--- config.mk ---
export PLATFORM = ihp-sg13g2
export DESIGN_NAME = mdr_mem_if
export DESIGN_NICKNAME = d
export VERILOG_FILES = /design/src/rtl/mdr_mem_if.sv
export SDC_FILE = /design/constraint.sdc
export NUM_CORES = 1
export LEC_CHECK = 0
export BUFFER_PORTS_ARGS = -buffer_cell sg13g2_buf_2
export CELL_PAD_IN_SITES_DETAIL_PLACEMENT = 2
export CELL_PAD_IN_SITES_GLOBAL_PLACEMENT = 2
export CORE_MARGIN = 20
export CORE_UTILIZATION = 30
export DETAILED_ROUTE_END_ITERATION = 10
export PLACE_DENSITY = 0.85
export SETUP_SLACK_MARGIN = 0.5
export SYNTH_ARGS = -nofsm -noshare
export SYNTH_HDL_FRONTEND = slang
export SYNTH_SLANG_ARGS = --single-unit
--- constraint.sdc ---
create_clock -name clock -period 3.3 [get_ports clock]
set_clock_uncertainty 0.2 [all_clocks]
set_input_delay 0.165 -clock clock [delete_from_list [all_inputs] [get_ports clock]]
set_output_delay 0.165 -clock clock [all_outputs]
set_load 0.02 [all_outputs]
--- src/rtl/mdr_mem_if.sv ---
// MAR/MDR memory interface: latches address/data from the datapath bus and runs
// single read/write handshakes with memory. Optional wait timeout: MDR_TIMEOUT_EN.
module mdr_mem_if #(
  parameter int unsigned ADDR_W      = 9,
  parameter int unsigned TIMEOUT_CYC = 16
) (
  input  logic              clock,
  input  logic              clear_n,
  input  logic [31:0]       BusMuxOut,
  input  logic              MARin,
  input  logic              MDRin,
  input  logic              start_read,
  input  logic              start_write,
  input  logic [31:0]       mem_rdata,
  input  logic              mem_ack,
  output logic              mem_req,
  output logic              mem_we,
  output logic [ADDR_W-1:0] mem_addr,
  output logic [31:0]       mem_wdata,
  output logic [31:0]       MDR_Data_Out,
  output logic              busy,
  output logic              done,
  output logic              err
);

  localparam int unsigned DATA_W = 32;

  typedef enum logic [1:0] {
    IDLE    = 2'd0,
    RD_WAIT = 2'd1,
    WR_WAIT = 2'd2,
    DONE    = 2'd3
  } state_t;

  // A zero timeout would make the wait states exit immediately.
  if (TIMEOUT_CYC == 0) begin : g_bad_timeout
    $error("TIMEOUT_CYC must be non-zero");
  end

  state_t              state;
  state_t              state_nxt;
  logic [ADDR_W-1:0]   mar;
  logic [DATA_W-1:0]   mdr;
  logic                rd_load_c;
  logic                tmo_hit_c;
  logic                tmo_fire_c;
  logic                reg_en_c;

  // Next-state decode; ack wins over a coincident timeout.
  always_comb begin
    state_nxt  = state;
    rd_load_c  = 1'b0;
    tmo_fire_c = 1'b0;
    case (state)
      IDLE: begin
        if (start_read) begin
          state_nxt = RD_WAIT;
        end else if (start_write) begin
          state_nxt = WR_WAIT;
        end
      end
      RD_WAIT: begin
        if (mem_ack) begin
          state_nxt = DONE;
          rd_load_c = 1'b1;
        end else if (tmo_hit_c) begin
          state_nxt  = DONE;
          tmo_fire_c = 1'b1;
        end
      end
      WR_WAIT: begin
        if (mem_ack) begin
          state_nxt = DONE;
        end else if (tmo_hit_c) begin
          state_nxt  = DONE;
          tmo_fire_c = 1'b1;
        end
      end
      DONE:    state_nxt = IDLE;
      default: state_nxt = IDLE;
    endcase
  end

  always_ff @(posedge clock or negedge clear_n) begin
    if (!clear_n) begin
      state <= IDLE;
    end else begin
      state <= state_nxt;
    end
  end

  // Handshake outputs are registered from the next state so they line up with it.
  always_ff @(posedge clock or negedge clear_n) begin
    if (!clear_n) begin
      mem_req <= 1'b0;
      mem_we  <= 1'b0;
      busy    <= 1'b0;
      done    <= 1'b0;
    end else begin
      mem_req <= (state_nxt == RD_WAIT) || (state_nxt == WR_WAIT);
      mem_we  <= (state_nxt == WR_WAIT);
      busy    <= (state_nxt != IDLE);
      done    <= (state_nxt == DONE);
    end
  end

  assign reg_en_c = (state == IDLE) || (state == DONE);

  // Bus loads are locked out while a transfer is outstanding; read data beats a bus load.
  always_ff @(posedge clock or negedge clear_n) begin
    if (!clear_n) begin
      mar <= '0;
      mdr <= '0;
    end else begin
      if (reg_en_c && MARin) begin
        mar <= BusMuxOut[ADDR_W-1:0];
      end
      if (rd_load_c) begin
        mdr <= mem_rdata;
      end else if (reg_en_c && MDRin) begin
        mdr <= BusMuxOut;
      end
    end
  end

  assign mem_addr     = mar;
  assign mem_wdata    = mdr;
  assign MDR_Data_Out = mdr;

`ifdef MDR_TIMEOUT_EN
  localparam int unsigned CNT_W = $clog2(TIMEOUT_CYC + 1);

  logic [CNT_W-1:0] wait_cnt;
  logic             err_q;

  // Counter is held clear outside the wait states, so every entry starts at zero.
  always_ff @(posedge clock or negedge clear_n) begin
    if (!clear_n) begin
      wait_cnt <= '0;
      err_q    <= 1'b0;
    end else begin
      if ((state == RD_WAIT || state == WR_WAIT) && !mem_ack) begin
        wait_cnt <= wait_cnt + CNT_W'(1);
      end else begin
        wait_cnt <= '0;
      end
      if (tmo_fire_c) begin
        err_q <= 1'b1;
      end
    end
  end

  assign tmo_hit_c = (wait_cnt == CNT_W'(TIMEOUT_CYC - 1));
  assign err       = err_q;
`else
  assign tmo_hit_c = 1'b0;
  assign err       = 1'b0;
`endif

endmodule

==> results.sh, run 1 <==
export IMPL_powerDensity_nw_per_um2=422
export IMPL_synth_cell_area_um2=4850
export IMPL_std_cell_rows=32
export IMPL_required_ps=3210
export IMPL_tap_cell_count=0
export IMPL_clock_power_share_pct=7.6
export IMPL_power_net_switching_uw=1040
export IMPL_timing_critical_path_arrival_ps=2030
export IMPL_area_occupied_by_multi_input_gates_um2=1760
export IMPL_grt_max_degree=9
export IMPL_antenna_cells=0
export IMPL_area_growth_syn_to_layout_pct=45.8
export IMPL_dp_slack_ps=1570
export IMPL_register_area_um2=2300
export IMPL_regToRegSetupSlack_ps=1180
export IMPL_grt_most_used_layer="Metal2"
export IMPL_switching_share_pct=34.8
export IMPL_grt_util_metal4_pct=0
export IMPL_grt_pass1_wl_um=24600
export IMPL_worst_hold_slack_ps=12.5
export IMPL_slowest_delay_ps=410
export IMPL_final_max_slew_viol_count=0
export IMPL_hp_class="in2reg"
export IMPL_tightestPinTransition_ps=327
export IMPL_routed_via_count=2746
export IMPL_hold_viol=0
export IMPL_postSynthNetCount=378
export IMPL_finalWeightedCongestion=0.580
export IMPL_setup_tns_ps=0
export IMPL_crit_path_end_kind="flop"
export IMPL_cts_path_max_buffers=2
export IMPL_peakVddDrop_mv=5.00
export IMPL_viasPerCell=5.43
export IMPL_detailedPlacementHpwl_um=12300
export IMPL_critical_path_max_fanout=8
export IMPL_grt_metal3_usage_pct=11.2
export IMPL_floorplan_initialDensity_pct=31.6
export IMPL_htree_levels=3
export IMPL_die_width_um=167
export IMPL_grtUsageTotal_pct=7.92
export IMPL_routed_wirelength_um=16600
export IMPL_synth_warning_count=1
export IMPL_top_area_cells_in_the_synthesized_netlist="sg13g2_dfrbpq_1 (48%), sg13g2_a221oi_1 (9.6%), sg13g2_buf_1 (7.2%)"
export IMPL_synth_flop_cell="sg13g2_dfrbpq_1"
export IMPL_die_height_um=167
export IMPL_clockRootBuffer="sg13g2_buf_4"
export IMPL_hold_path_cell_count=3
export IMPL_final_instance_count_excl_fill=506
export IMPL_achievable_frequency_mhz=471
export IMPL_synth_cells=307
export IMPL_synth_top_cell_area_share_pct=47.5
export IMPL_crit_path_start_kind="flop"
export IMPL_dominant_cell_by_count_in_the_synthesized_netlist="sg13g2_buf_1"
export IMPL_sequential_power_share_pct=42.8
export IMPL_synth_distinct_cells=23
export IMPL_ys_seq_area_share_pct=47.5
export IMPL_first_global_vias=3079
export IMPL_clock_period_minus_final_worst_setup_slack_ps=2120
export IMPL_numPlacedInstances=433
export IMPL_min_from="MDRin"
export IMPL_synth_ff_latch_count=47
export IMPL_post_cts_resized=0
export IMPL_design_die_area_um2=27900
export IMPL_buffer_ports_inserted=147
export IMPL_post_cts_repair_setup_buffers=0
export IMPL_cts_tree="built"
export IMPL_max_fanout_violation_count=0
export IMPL_cpMostUsedCell="sg13g2_buf_1"
export IMPL_fp_coreArea_um2=15300
export IMPL_combinational_fraction_of_design_power_pct=49.6
export IMPL_relSlewSlack_pct=87.0
export IMPL_r2r_start="state[0]"
export IMPL_boundaryPins=149
export IMPL_synthTopCellsByCount="sg13g2_buf_1 (48), sg13g2_dfrbpq_1 (47), sg13g2_inv_1 (43)"
export IMPL_rr_worst_depth=8
export IMPL_final_nets=578
export IMPL_worstHoldEndpoint="MDR_Data_Out[4]"
export IMPL_layout_core_utilization_pct=46.1
export IMPL_clk_insertion_delay_late_ps=220
export IMPL_crit_reg2reg_capture="MDR_Data_Out[23]"
export IMPL_grt_antenna_before_repair=0
export IMPL_max_cap_violations=0
export IMPL_globalRoutemetal2Util_pct=21.8
export IMPL_globalRoute_totalOverflow=0
export IMPL_first_drt_pass_iteration_count=4
export IMPL_fin_crit_sh_pct=64.4
export IMPL_status="finished, final reports clean"
export IMPL_cellInternalPower_uw=1940
export IMPL_worst_setup_path_type="reg2reg"
export IMPL_clock_sink_count=47
export IMPL_cts_buffer_count=9
export IMPL_post_route_worst_setup_slack_ps=1180
export IMPL_worst_setup_hold_path_clk_slew_ps=50
export IMPL_rsz0062_at_grt="no"
export IMPL_n_fill_cell=986
export IMPL_finalSetupViolations=0
export IMPL_detail_route_drc_violations=0
export IMPL_synth_avg_cell_area_um2=15.8
export IMPL_yosysTopAreaCell="sg13g2_dfrbpq_1"
export IMPL_antenna_left=0
export IMPL_timing_critical_path_cells="buf_1 > or2_1 > buf_1 > buf_1 > buf_1 > a21oi_1 > a221oi_1 > dlygate4sd3_1"
export IMPL_crit_path_top_delay_cell="sg13g2_dlygate4sd3_1"
export IMPL_p_leak_uw=0.566
export IMPL_post_route_cells_drive_above_1_share_pct=31.4
export IMPL_wirelength_per_cell_um=32.8
export IMPL_drt_initial_drc_count=172
==> stage by stage <==
| stage | instance area, um^2 | total power, uW |
|---|---|---|
| 2_1_floorplan | 4850 | 2070 |
| 3_3_place_gp | 5900 | 2450 |
| 3_5_place_dp | 5900 | 2510 |
| 4_1_cts | 7050 | 2960 |
| 5_1_grt | 7060 | 3150 |
| 6_report | 7060 | 2980 |
==> how the worst max path moves through the flow <==
| stage | slack (ps) | to | cells past startpoint | from |
|---|---|---|---|---|
| after floorplan | 2130 | MDR_Data_Out[10] | 6 | state[1] |
| after global placement | 1660 | MDR_Data_Out[16] | 6 | state[1] |
| after detailed placement | 1570 | MDR_Data_Out[13] | 6 | state[1] |
| after CTS | 1200 | MDR_Data_Out[13] | 7 | state[1] |
| after global routing | 1020 | MDR_Data_Out[10] | 7 | state[1] |
| final | 1180 | MDR_Data_Out[23] | 8 | state[0] |
==> power groups by stage <==
stage / Combinational (uW) / Sequential [uW] / Clock, uW
final: 1480 / 1280 / 226
after global placement: 1190 / 1270 / 0
after global routing: 1590 / 1300 / 259
after floorplan: 679 / 1390 / 0
after CTS: 1450 / 1270 / 232
after detailed placement: 1230 / 1280 / 0
==> cell usage in the layout (no fill, tap or decap), types with 9 or more instances in the layout <==
master and instances:
sg13g2_a221oi_1 32, sg13g2_dfrbpq_1 47, sg13g2_mux2_1 9, sg13g2_or2_1 10, sg13g2_buf_2 147, sg13g2_nand3b_1 10, sg13g2_inv_1 44, sg13g2_nand3_1 10
sg13g2_buf_1 36, sg13g2_nand2b_1 25, sg13g2_dlygate4sd3_1 63, sg13g2_nor2b_1 25, sg13g2_a21oi_1 25, sg13g2_buf_4 9
==> final cells by class <==
cell class / count / share of cell area, %
Sequential cell: 47 / 32.6
Clock buffer: 9 / 1.85
Multi-Input combinational cell: 159 / 24.9
Inverter: 43 / 3.31
Clock inverter: 1 / 0.0771
Timing Repair Buffer: 246 / 37.1
Tie cell: 1 / 0.103
==> layer usage <==
layer   part of all wire, %  wire length [um]  up-vias
Metal1                    -                 -     1425
Metal2                   60              9910     1299
Metal3                   40              6600       22
Metal4                 0.54                89        0
Metal5                    0                 0        -
==> registers in the layout, indices dropped and copies added, names as in the netlist <==
signal and flops:
busy 1, MDR_Data_Out 32, mem_req 1, done 1
state 2, mem_addr 9, mem_we 1
==> worst max-delay path, delay by kind of cell, from the launching register on <==
| kind | cells | cell delay, ps |
|---|---|---|
| compound gates | 2 | 250 |
| buf+inv | 5 | 1140 |
| flops | 1 | 230 |
| simple gates | 1 | 170 |
==> cells by family (layout without fill, tap and decap cells) <==
family | count (synthesis) | after routing | share of synthesized area, %
xor+xnor | 1 | 1 | 0.300
other cells | 1 | 1 | 0.150
compound gates | 62 | 62 | 15.4
simple gates | 86 | 86 | 16.8
flops | 47 | 47 | 47.5
buf+inv | 100 | 299 | 16.0
mux | 10 | 10 | 3.78
==> what timing repair did <==
| item | CTS | global route |
|---|---|---|
| endpoints found under the setup margin | 0 | 0 |
| hold buffers | 62 | 1 |
| hold endpoints to repair | 48 | 1 |
(Power assumes the default switching activity.)
==> run 2: changes to the inputs <==
CORE_UTILIZATION = 26   (was 30)
PLACE_DENSITY = 0.78   (was 0.85)
clock period = 1.86 ns   (was 3.3 ns; I/O delays follow)
==> run 2 against run 1 <==
  * Sequential share of layout area down 0.86 points
  * First-iteration DRC count down 26%
  * Total power up 70%
  * Design area up 2.9%
  * Die area up 12%
  * Largest power group unchanged
  * Highest routed layer unchanged
==> results.sh, run 2 (synthesis gave the netlist of run 1 again) <==
export IMPL_status="finished, final reports clean"
export IMPL_max_fanout_violation_count=0
export IMPL_p_leak_uw=0.714
export IMPL_tap_cell_count=0
export IMPL_crit_path_end_kind="flop"
export IMPL_worst_setup_path_type="reg2reg"
export IMPL_max_cap_violations=0
export IMPL_finalSetupViolations=0
export IMPL_rsz0062_at_grt="yes"
export IMPL_achievable_frequency_mhz=763
export IMPL_grt_max_degree=9
export IMPL_crit_path_top_delay_cell="sg13g2_dfrbpq_2"
export IMPL_dp_slack_ps=362
export IMPL_peakVddDrop_mv=6.13
export IMPL_htree_levels=3
export IMPL_powerDensity_nw_per_um2=696
export IMPL_final_nets=597
export IMPL_clock_period_minus_final_worst_setup_slack_ps=1310
export IMPL_grt_antenna_before_repair=0
export IMPL_floorplan_initialDensity_pct=26.9
export IMPL_grtUsageTotal_pct=7.29
export IMPL_globalRoute_totalOverflow=0
export IMPL_design_die_area_um2=31200
export IMPL_std_cell_rows=35
export IMPL_clockRootBuffer="sg13g2_buf_4"
export IMPL_setup_tns_ps=0
export IMPL_worst_hold_slack_ps=63.5
export IMPL_fp_coreArea_um2=18000
export IMPL_antenna_cells=0
export IMPL_crit_family="buffers and inverters"
export IMPL_grt_pass1_wl_um=25000
export IMPL_die_height_um=177
export IMPL_final_instance_count_excl_fill=525
export IMPL_fin_crit_sh_pct=70.5
export IMPL_timing_critical_path_arrival_ps=1230
export IMPL_final_max_slew_viol_count=0
export IMPL_viasPerCell=5.24
export IMPL_area_growth_syn_to_layout_pct=49.9
export IMPL_wirelength_per_cell_um=32.6
export IMPL_hp_class="in2reg"
export IMPL_finalWeightedCongestion=0.583
export IMPL_worst_setup_hold_path_clk_slew_ps=50
export IMPL_required_ps=1780
export IMPL_numPlacedInstances=437
export IMPL_routed_wirelength_um=17100
export IMPL_routed_via_count=2752
export IMPL_antenna_left=0
export IMPL_post_route_cells_drive_above_1_share_pct=33.0
export IMPL_cts_tree="built"
export IMPL_first_global_vias=3127
export IMPL_tightestPinTransition_ps=227
export IMPL_detailedPlacementHpwl_um=12700
export IMPL_commonest_non_fill_non_tap_cell_in_the_layout="sg13g2_buf_2"
export IMPL_clock_sink_count=47
export IMPL_clk_insertion_delay_late_ps=230
export IMPL_cts_path_max_buffers=2
export IMPL_drt_initial_drc_count=127
export IMPL_hold_viol=0
export IMPL_cp_num_buf_inv=2
export IMPL_boundaryPins=149
export IMPL_flip_flop_count_of_the_largest_register_all_copies_and_words_added=32
export IMPL_slowest_delay_ps=230
export IMPL_first_drt_pass_iteration_count=4
export IMPL_relSlewSlack_pct=90.9
export IMPL_post_route_worst_setup_slack_ps=549
export IMPL_die_width_um=177
export IMPL_detail_route_drc_violations=0
export IMPL_cts_buffer_count=9
export IMPL_timing_critical_path_cells="buf_2 > xnor2_1 > nand2_2 > buf_1 > mux2_1"
export IMPL_critical_path_max_fanout=8
export IMPL_buffer_ports_inserted=147
export IMPL_most_frequent_cells_in_the_layout="sg13g2_buf_2 (156), sg13g2_dlygate4sd3_1 (67), sg13g2_dfrbpq_1 (45), sg13g2_inv_1 (44), sg13g2_buf_1 (42)"
export IMPL_crit_path_start_kind="flop"
-- run 2: cell types whose count changed in the layout (fill, tap and decap cells not counted), sizes merged --
cell         previous run  this run
buf                   192       207
dlygate4sd3            63        67
-- run 2: routing by layer --
metal / vias up / global-route usage [%] / wire length (um)
Metal1: 1471 / - / -
Metal2: 1257 / 20.2 / 10100
Metal3: 24 / 10.2 / 6860
Metal4: 0 / 0 / 178
Metal5: - / 0 / 0
-- run 2: what timing repair did --
item                                   CTS  global route
endpoints found under the hold margin   50             0
pin swaps                                2             3
setup endpoints to repair               32            38
setup buffers                            4             7
hold buffers                            67             0
gates resized for setup                  4             4
-- run 2: power breakdown --
part / switching [uW] / internal, uW
clock: 217 / 179
combinational: 1360 / 1020
sequential: 246 / 2040
total: 1820 / 3230
-- run 2: stage by stage --
step	util, %	power, uW	instance area, um^2
floorplan	-	3670	4850
global placement	32.9	4410	5930
detailed placement	32.9	4500	5930
CTS	40.0	5030	7210
global route	40.3	5370	7270
finish	40.3	5060	7270
-- run 2: worst paths after layout --
| kind | startpoint | to | slack [ps] | cells after the start |
|---|---|---|---|---|
| min in group asynchronous | clear_n | MDR_Data_Out[19] | 260 | 2 |
| hold reg to reg | MDR_Data_Out[13] | MDR_Data_Out[13] | 120 | 2 |
| setup / recovery | state[0] | mem_addr[4] | 550 | 5 |
| hold / removal | MARin | mem_addr[8] | 60 | 4 |
| max in group asynchronous | clear_n | MDR_Data_Out[28] | 630 | 4 |
| setup reg to reg | state[0] | mem_addr[4] | 550 | 5 |
-- run 2: cell type report --
class                           instances  area [um^2]
Clock inverter                          1         5.44
Timing Repair Buffer                  265         2810
Multi-Input combinational cell        159         1770
Sequential cell                        47         2310
Tie cell                                1         7.26
Fill cell                            1230        10800
Clock buffer                            9          131
Inverter                               43          234
-- run 2: worst min-delay path: cells and delay by family --
| family | cells | cell delay [ps] |
|---|---|---|
| muxes | 1 | 140 |
| and+or+nand+nor | 1 | 40 |
| buffers and inverters | 2 | 180 |
==> run 3: changes to the inputs <==
clock period = 1.1 ns   (was 1.86 ns; I/O delays follow)
==> run 3 against run 2 <==
  * The flow now finishes with violations (negative hold slack, negative setup slack)
  * Worst setup slack lost 610 ps
  * Clock power grew 93%
  * Design area increased by 10%
  * Critical path type unchanged
  * Critical endpoint is now MDR_Data_Out[15]
  * Highest routed layer unchanged
==> results.sh, run 3 (synthesis gave the netlist of run 1 again) <==
export IMPL_fp_coreArea_um2=18000
export IMPL_post_route_cells_drive_above_1_share_pct=49.6
export IMPL_grt_max_degree=9
export IMPL_die_width_um=177
export IMPL_timing_critical_path_arrival_ps=1040
export IMPL_antenna_left=0
export IMPL_peakVddDrop_mv=15.8
export IMPL_p_leak_uw=0.699
export IMPL_wirelength_per_cell_um=32.3
export IMPL_clock_period_minus_final_worst_setup_slack_ps=1160
export IMPL_achievable_frequency_mhz=864
export IMPL_routed_wirelength_um=16100
export IMPL_finalWeightedCongestion=0.581
export IMPL_clock_power_share_pct=6.7
export IMPL_htree_levels=3
export IMPL_drt_initial_drc_count=90
export IMPL_powerDensity_nw_per_um2=1430
export IMPL_grtUsageTotal_pct=6.99
export IMPL_area_growth_syn_to_layout_pct=65.3
export IMPL_antenna_cells=0
export IMPL_flip_flop_count_of_the_largest_register_all_copies_and_words_added=32
export IMPL_crit_path_end_kind="flop"
export IMPL_clk_insertion_delay_late_ps=230
export IMPL_setup_tns_ps=-1000
export IMPL_area_occupied_by_multi_input_gates_um2=1780
export IMPL_rsz0062_at_grt="yes"
export IMPL_routedLengthmetal2_um=9350
export IMPL_post_route_worst_setup_slack_ps=-57.5
export IMPL_regToRegSetupSlack_ps=-60
export IMPL_layout_cell_area_non_filler_um2=8010
export IMPL_buffer_ports_inserted=147
export IMPL_combinational_fraction_of_design_power_pct=56.4
export IMPL_detailedPlacementHpwl_um=12900
export IMPL_std_cell_rows=35
export IMPL_crit_path_start_kind="flop"
export IMPL_cts_buffer_count=9
export IMPL_tap_cell_count=0
export IMPL_most_frequent_cells_in_the_layout="sg13g2_buf_2 (91), sg13g2_buf_8 (89), sg13g2_buf_1 (53), sg13g2_dfrbpq_2 (46), sg13g2_inv_1 (44)"
export IMPL_critical_path_max_fanout=8
export IMPL_first_drt_pass_iteration_count=4
export IMPL_boundaryPins=149
export IMPL_relSlewSlack_pct=93.2
export IMPL_route_metal3_wl_um=6740
export IMPL_grt_antenna_before_repair=0
export IMPL_floorplan_initialDensity_pct=26.9
export IMPL_dr_wl_metal4_um=50
export IMPL_switching_share_pct=30.5
export IMPL_first_global_vias=3031
export IMPL_cts_path_max_buffers=2
export IMPL_required_ps=980
export IMPL_max_fanout_violation_count=0
export IMPL_worst_setup_path_type="reg2reg"
export IMPL_hold_viol=55
export IMPL_status="complete, but fails checks"
export IMPL_grt_pass1_wl_um=23700
export IMPL_max_cap_violations=0
export IMPL_viasPerCell=5.25
export IMPL_worst_hold_slack_ps=-184
export IMPL_die_height_um=177
export IMPL_final_nets=567
export IMPL_dpl_instance_area_um2=6330
export IMPL_register_area_um2=2390
export IMPL_cellInternalPower_uw=7970
export IMPL_clock_sink_count=47
export IMPL_commonest_non_fill_non_tap_cell_in_the_layout="sg13g2_buf_2"
export IMPL_n_fill_cell=1173
export IMPL_cts_tree="built"
export IMPL_worst_setup_hold_path_clk_slew_ps=50
export IMPL_clockRootBuffer="sg13g2_buf_4"
export IMPL_fin_crit_sh_pct=105
export IMPL_failed_checks="negative hold slack, negative setup slack"
export IMPL_design_die_area_um2=31200
export IMPL_routed_via_count=2623
export IMPL_globalRoute_totalOverflow=0
export IMPL_final_max_slew_viol_count=0
export IMPL_finalSetupViolations=37
export IMPL_tightestPinTransition_ps=169
export IMPL_hp_class="in2async"
export IMPL_top_layer_used="Metal4"
export IMPL_detail_route_drc_violations=0
export IMPL_sequential_power_share_pct=36.9
export IMPL_power_net_switching_uw=3500
==> run 3: cell types whose count changed in the layout (fill, tap and decap cells not counted), moves of 2 or more <==
cell	change
sg13g2_buf_8	+89
sg13g2_dfrbpq_2	+44
sg13g2_buf_16	+2
sg13g2_buf_2	-65
sg13g2_buf_4	+5
sg13g2_buf_1	+11
sg13g2_dlygate4sd3_1	-67
sg13g2_dfrbpq_1	-44
==> run 3: what timing repair did <==
action	in CTS	in global routing
hold endpoints to repair	57	55
cloned	0	0
setup buffers	24	5
pin swaps	13	11
endpoints found under the setup margin	124	132
resized for setup	119	13
==> run 3: routing by layer <==
| layer | GRT usage, % | vias up |
|---|---|---|
| Metal4 | 0 | 0 |
| Metal2 | 18.6 | 1193 |
| Metal3 | 10.4 | 17 |
| Metal5 | 0 | - |
| Metal1 | - | 1413 |
==> run 3: worst max-delay path, cell delays in order, from the launching register on <==
cell	delay, ps
sg13g2_dfrbpq_2	200
sg13g2_mux2_2	150
sg13g2_a22oi_1	100
sg13g2_buf_8	120
sg13g2_buf_16	80
sg13g2_a221oi_1	150
==> run 3: final timing paths <==
check                         startpoint               end  depth (start not counted)
setup / recovery                state[1]  MDR_Data_Out[15]                          5
hold / removal                   clear_n       mem_addr[6]                          1
setup reg to reg                state[1]  MDR_Data_Out[15]                          5
hold reg to reg              mem_addr[3]       mem_addr[3]                          1
max in group asynchronous        clear_n  MDR_Data_Out[30]                          3
min in group clock         mem_rdata[12]  MDR_Data_Out[12]                          3
==> run 3: cell type report <==
type                       instances  area share, %
sequential                        47           29.8
multi-input combinational        159           22.2
timing repair buffer             235           42.9
clock buffer                      14           2.08
tie                                1         0.0906
clock inverter                     1         0.0679
inverter                          43           2.92
==> run 3: metrics by stage <==
step | utilization (%) | total power [uW] | hold slack (ps) | cells | setup WS (ps)
floorplan | - | 6410 | -48.0 | 307 | -27.1
global route | 44.4 | 12100 | -202 | 500 | -136
detailed placement | 35.1 | 8190 | 52.6 | 456 | -64.8
finish | 44.4 | 11500 | -184 | 500 | -57.5
global placement | 35.1 | 8040 | 53.3 | 456 | -11.7
CTS | 43.8 | 11400 | -194 | 495 | -40.2
==> run 3: power by group through the flow <==
stage                     combinational (uW)  sequential (uW)  clock [uW]
after floorplan                         2180             4230           0
after global placement                  4190             3850           0
after detailed placement                4320             3880           0
after CTS                               6360             4210         786
after global routing                    6890             4330         860
final                                   6470             4230         768
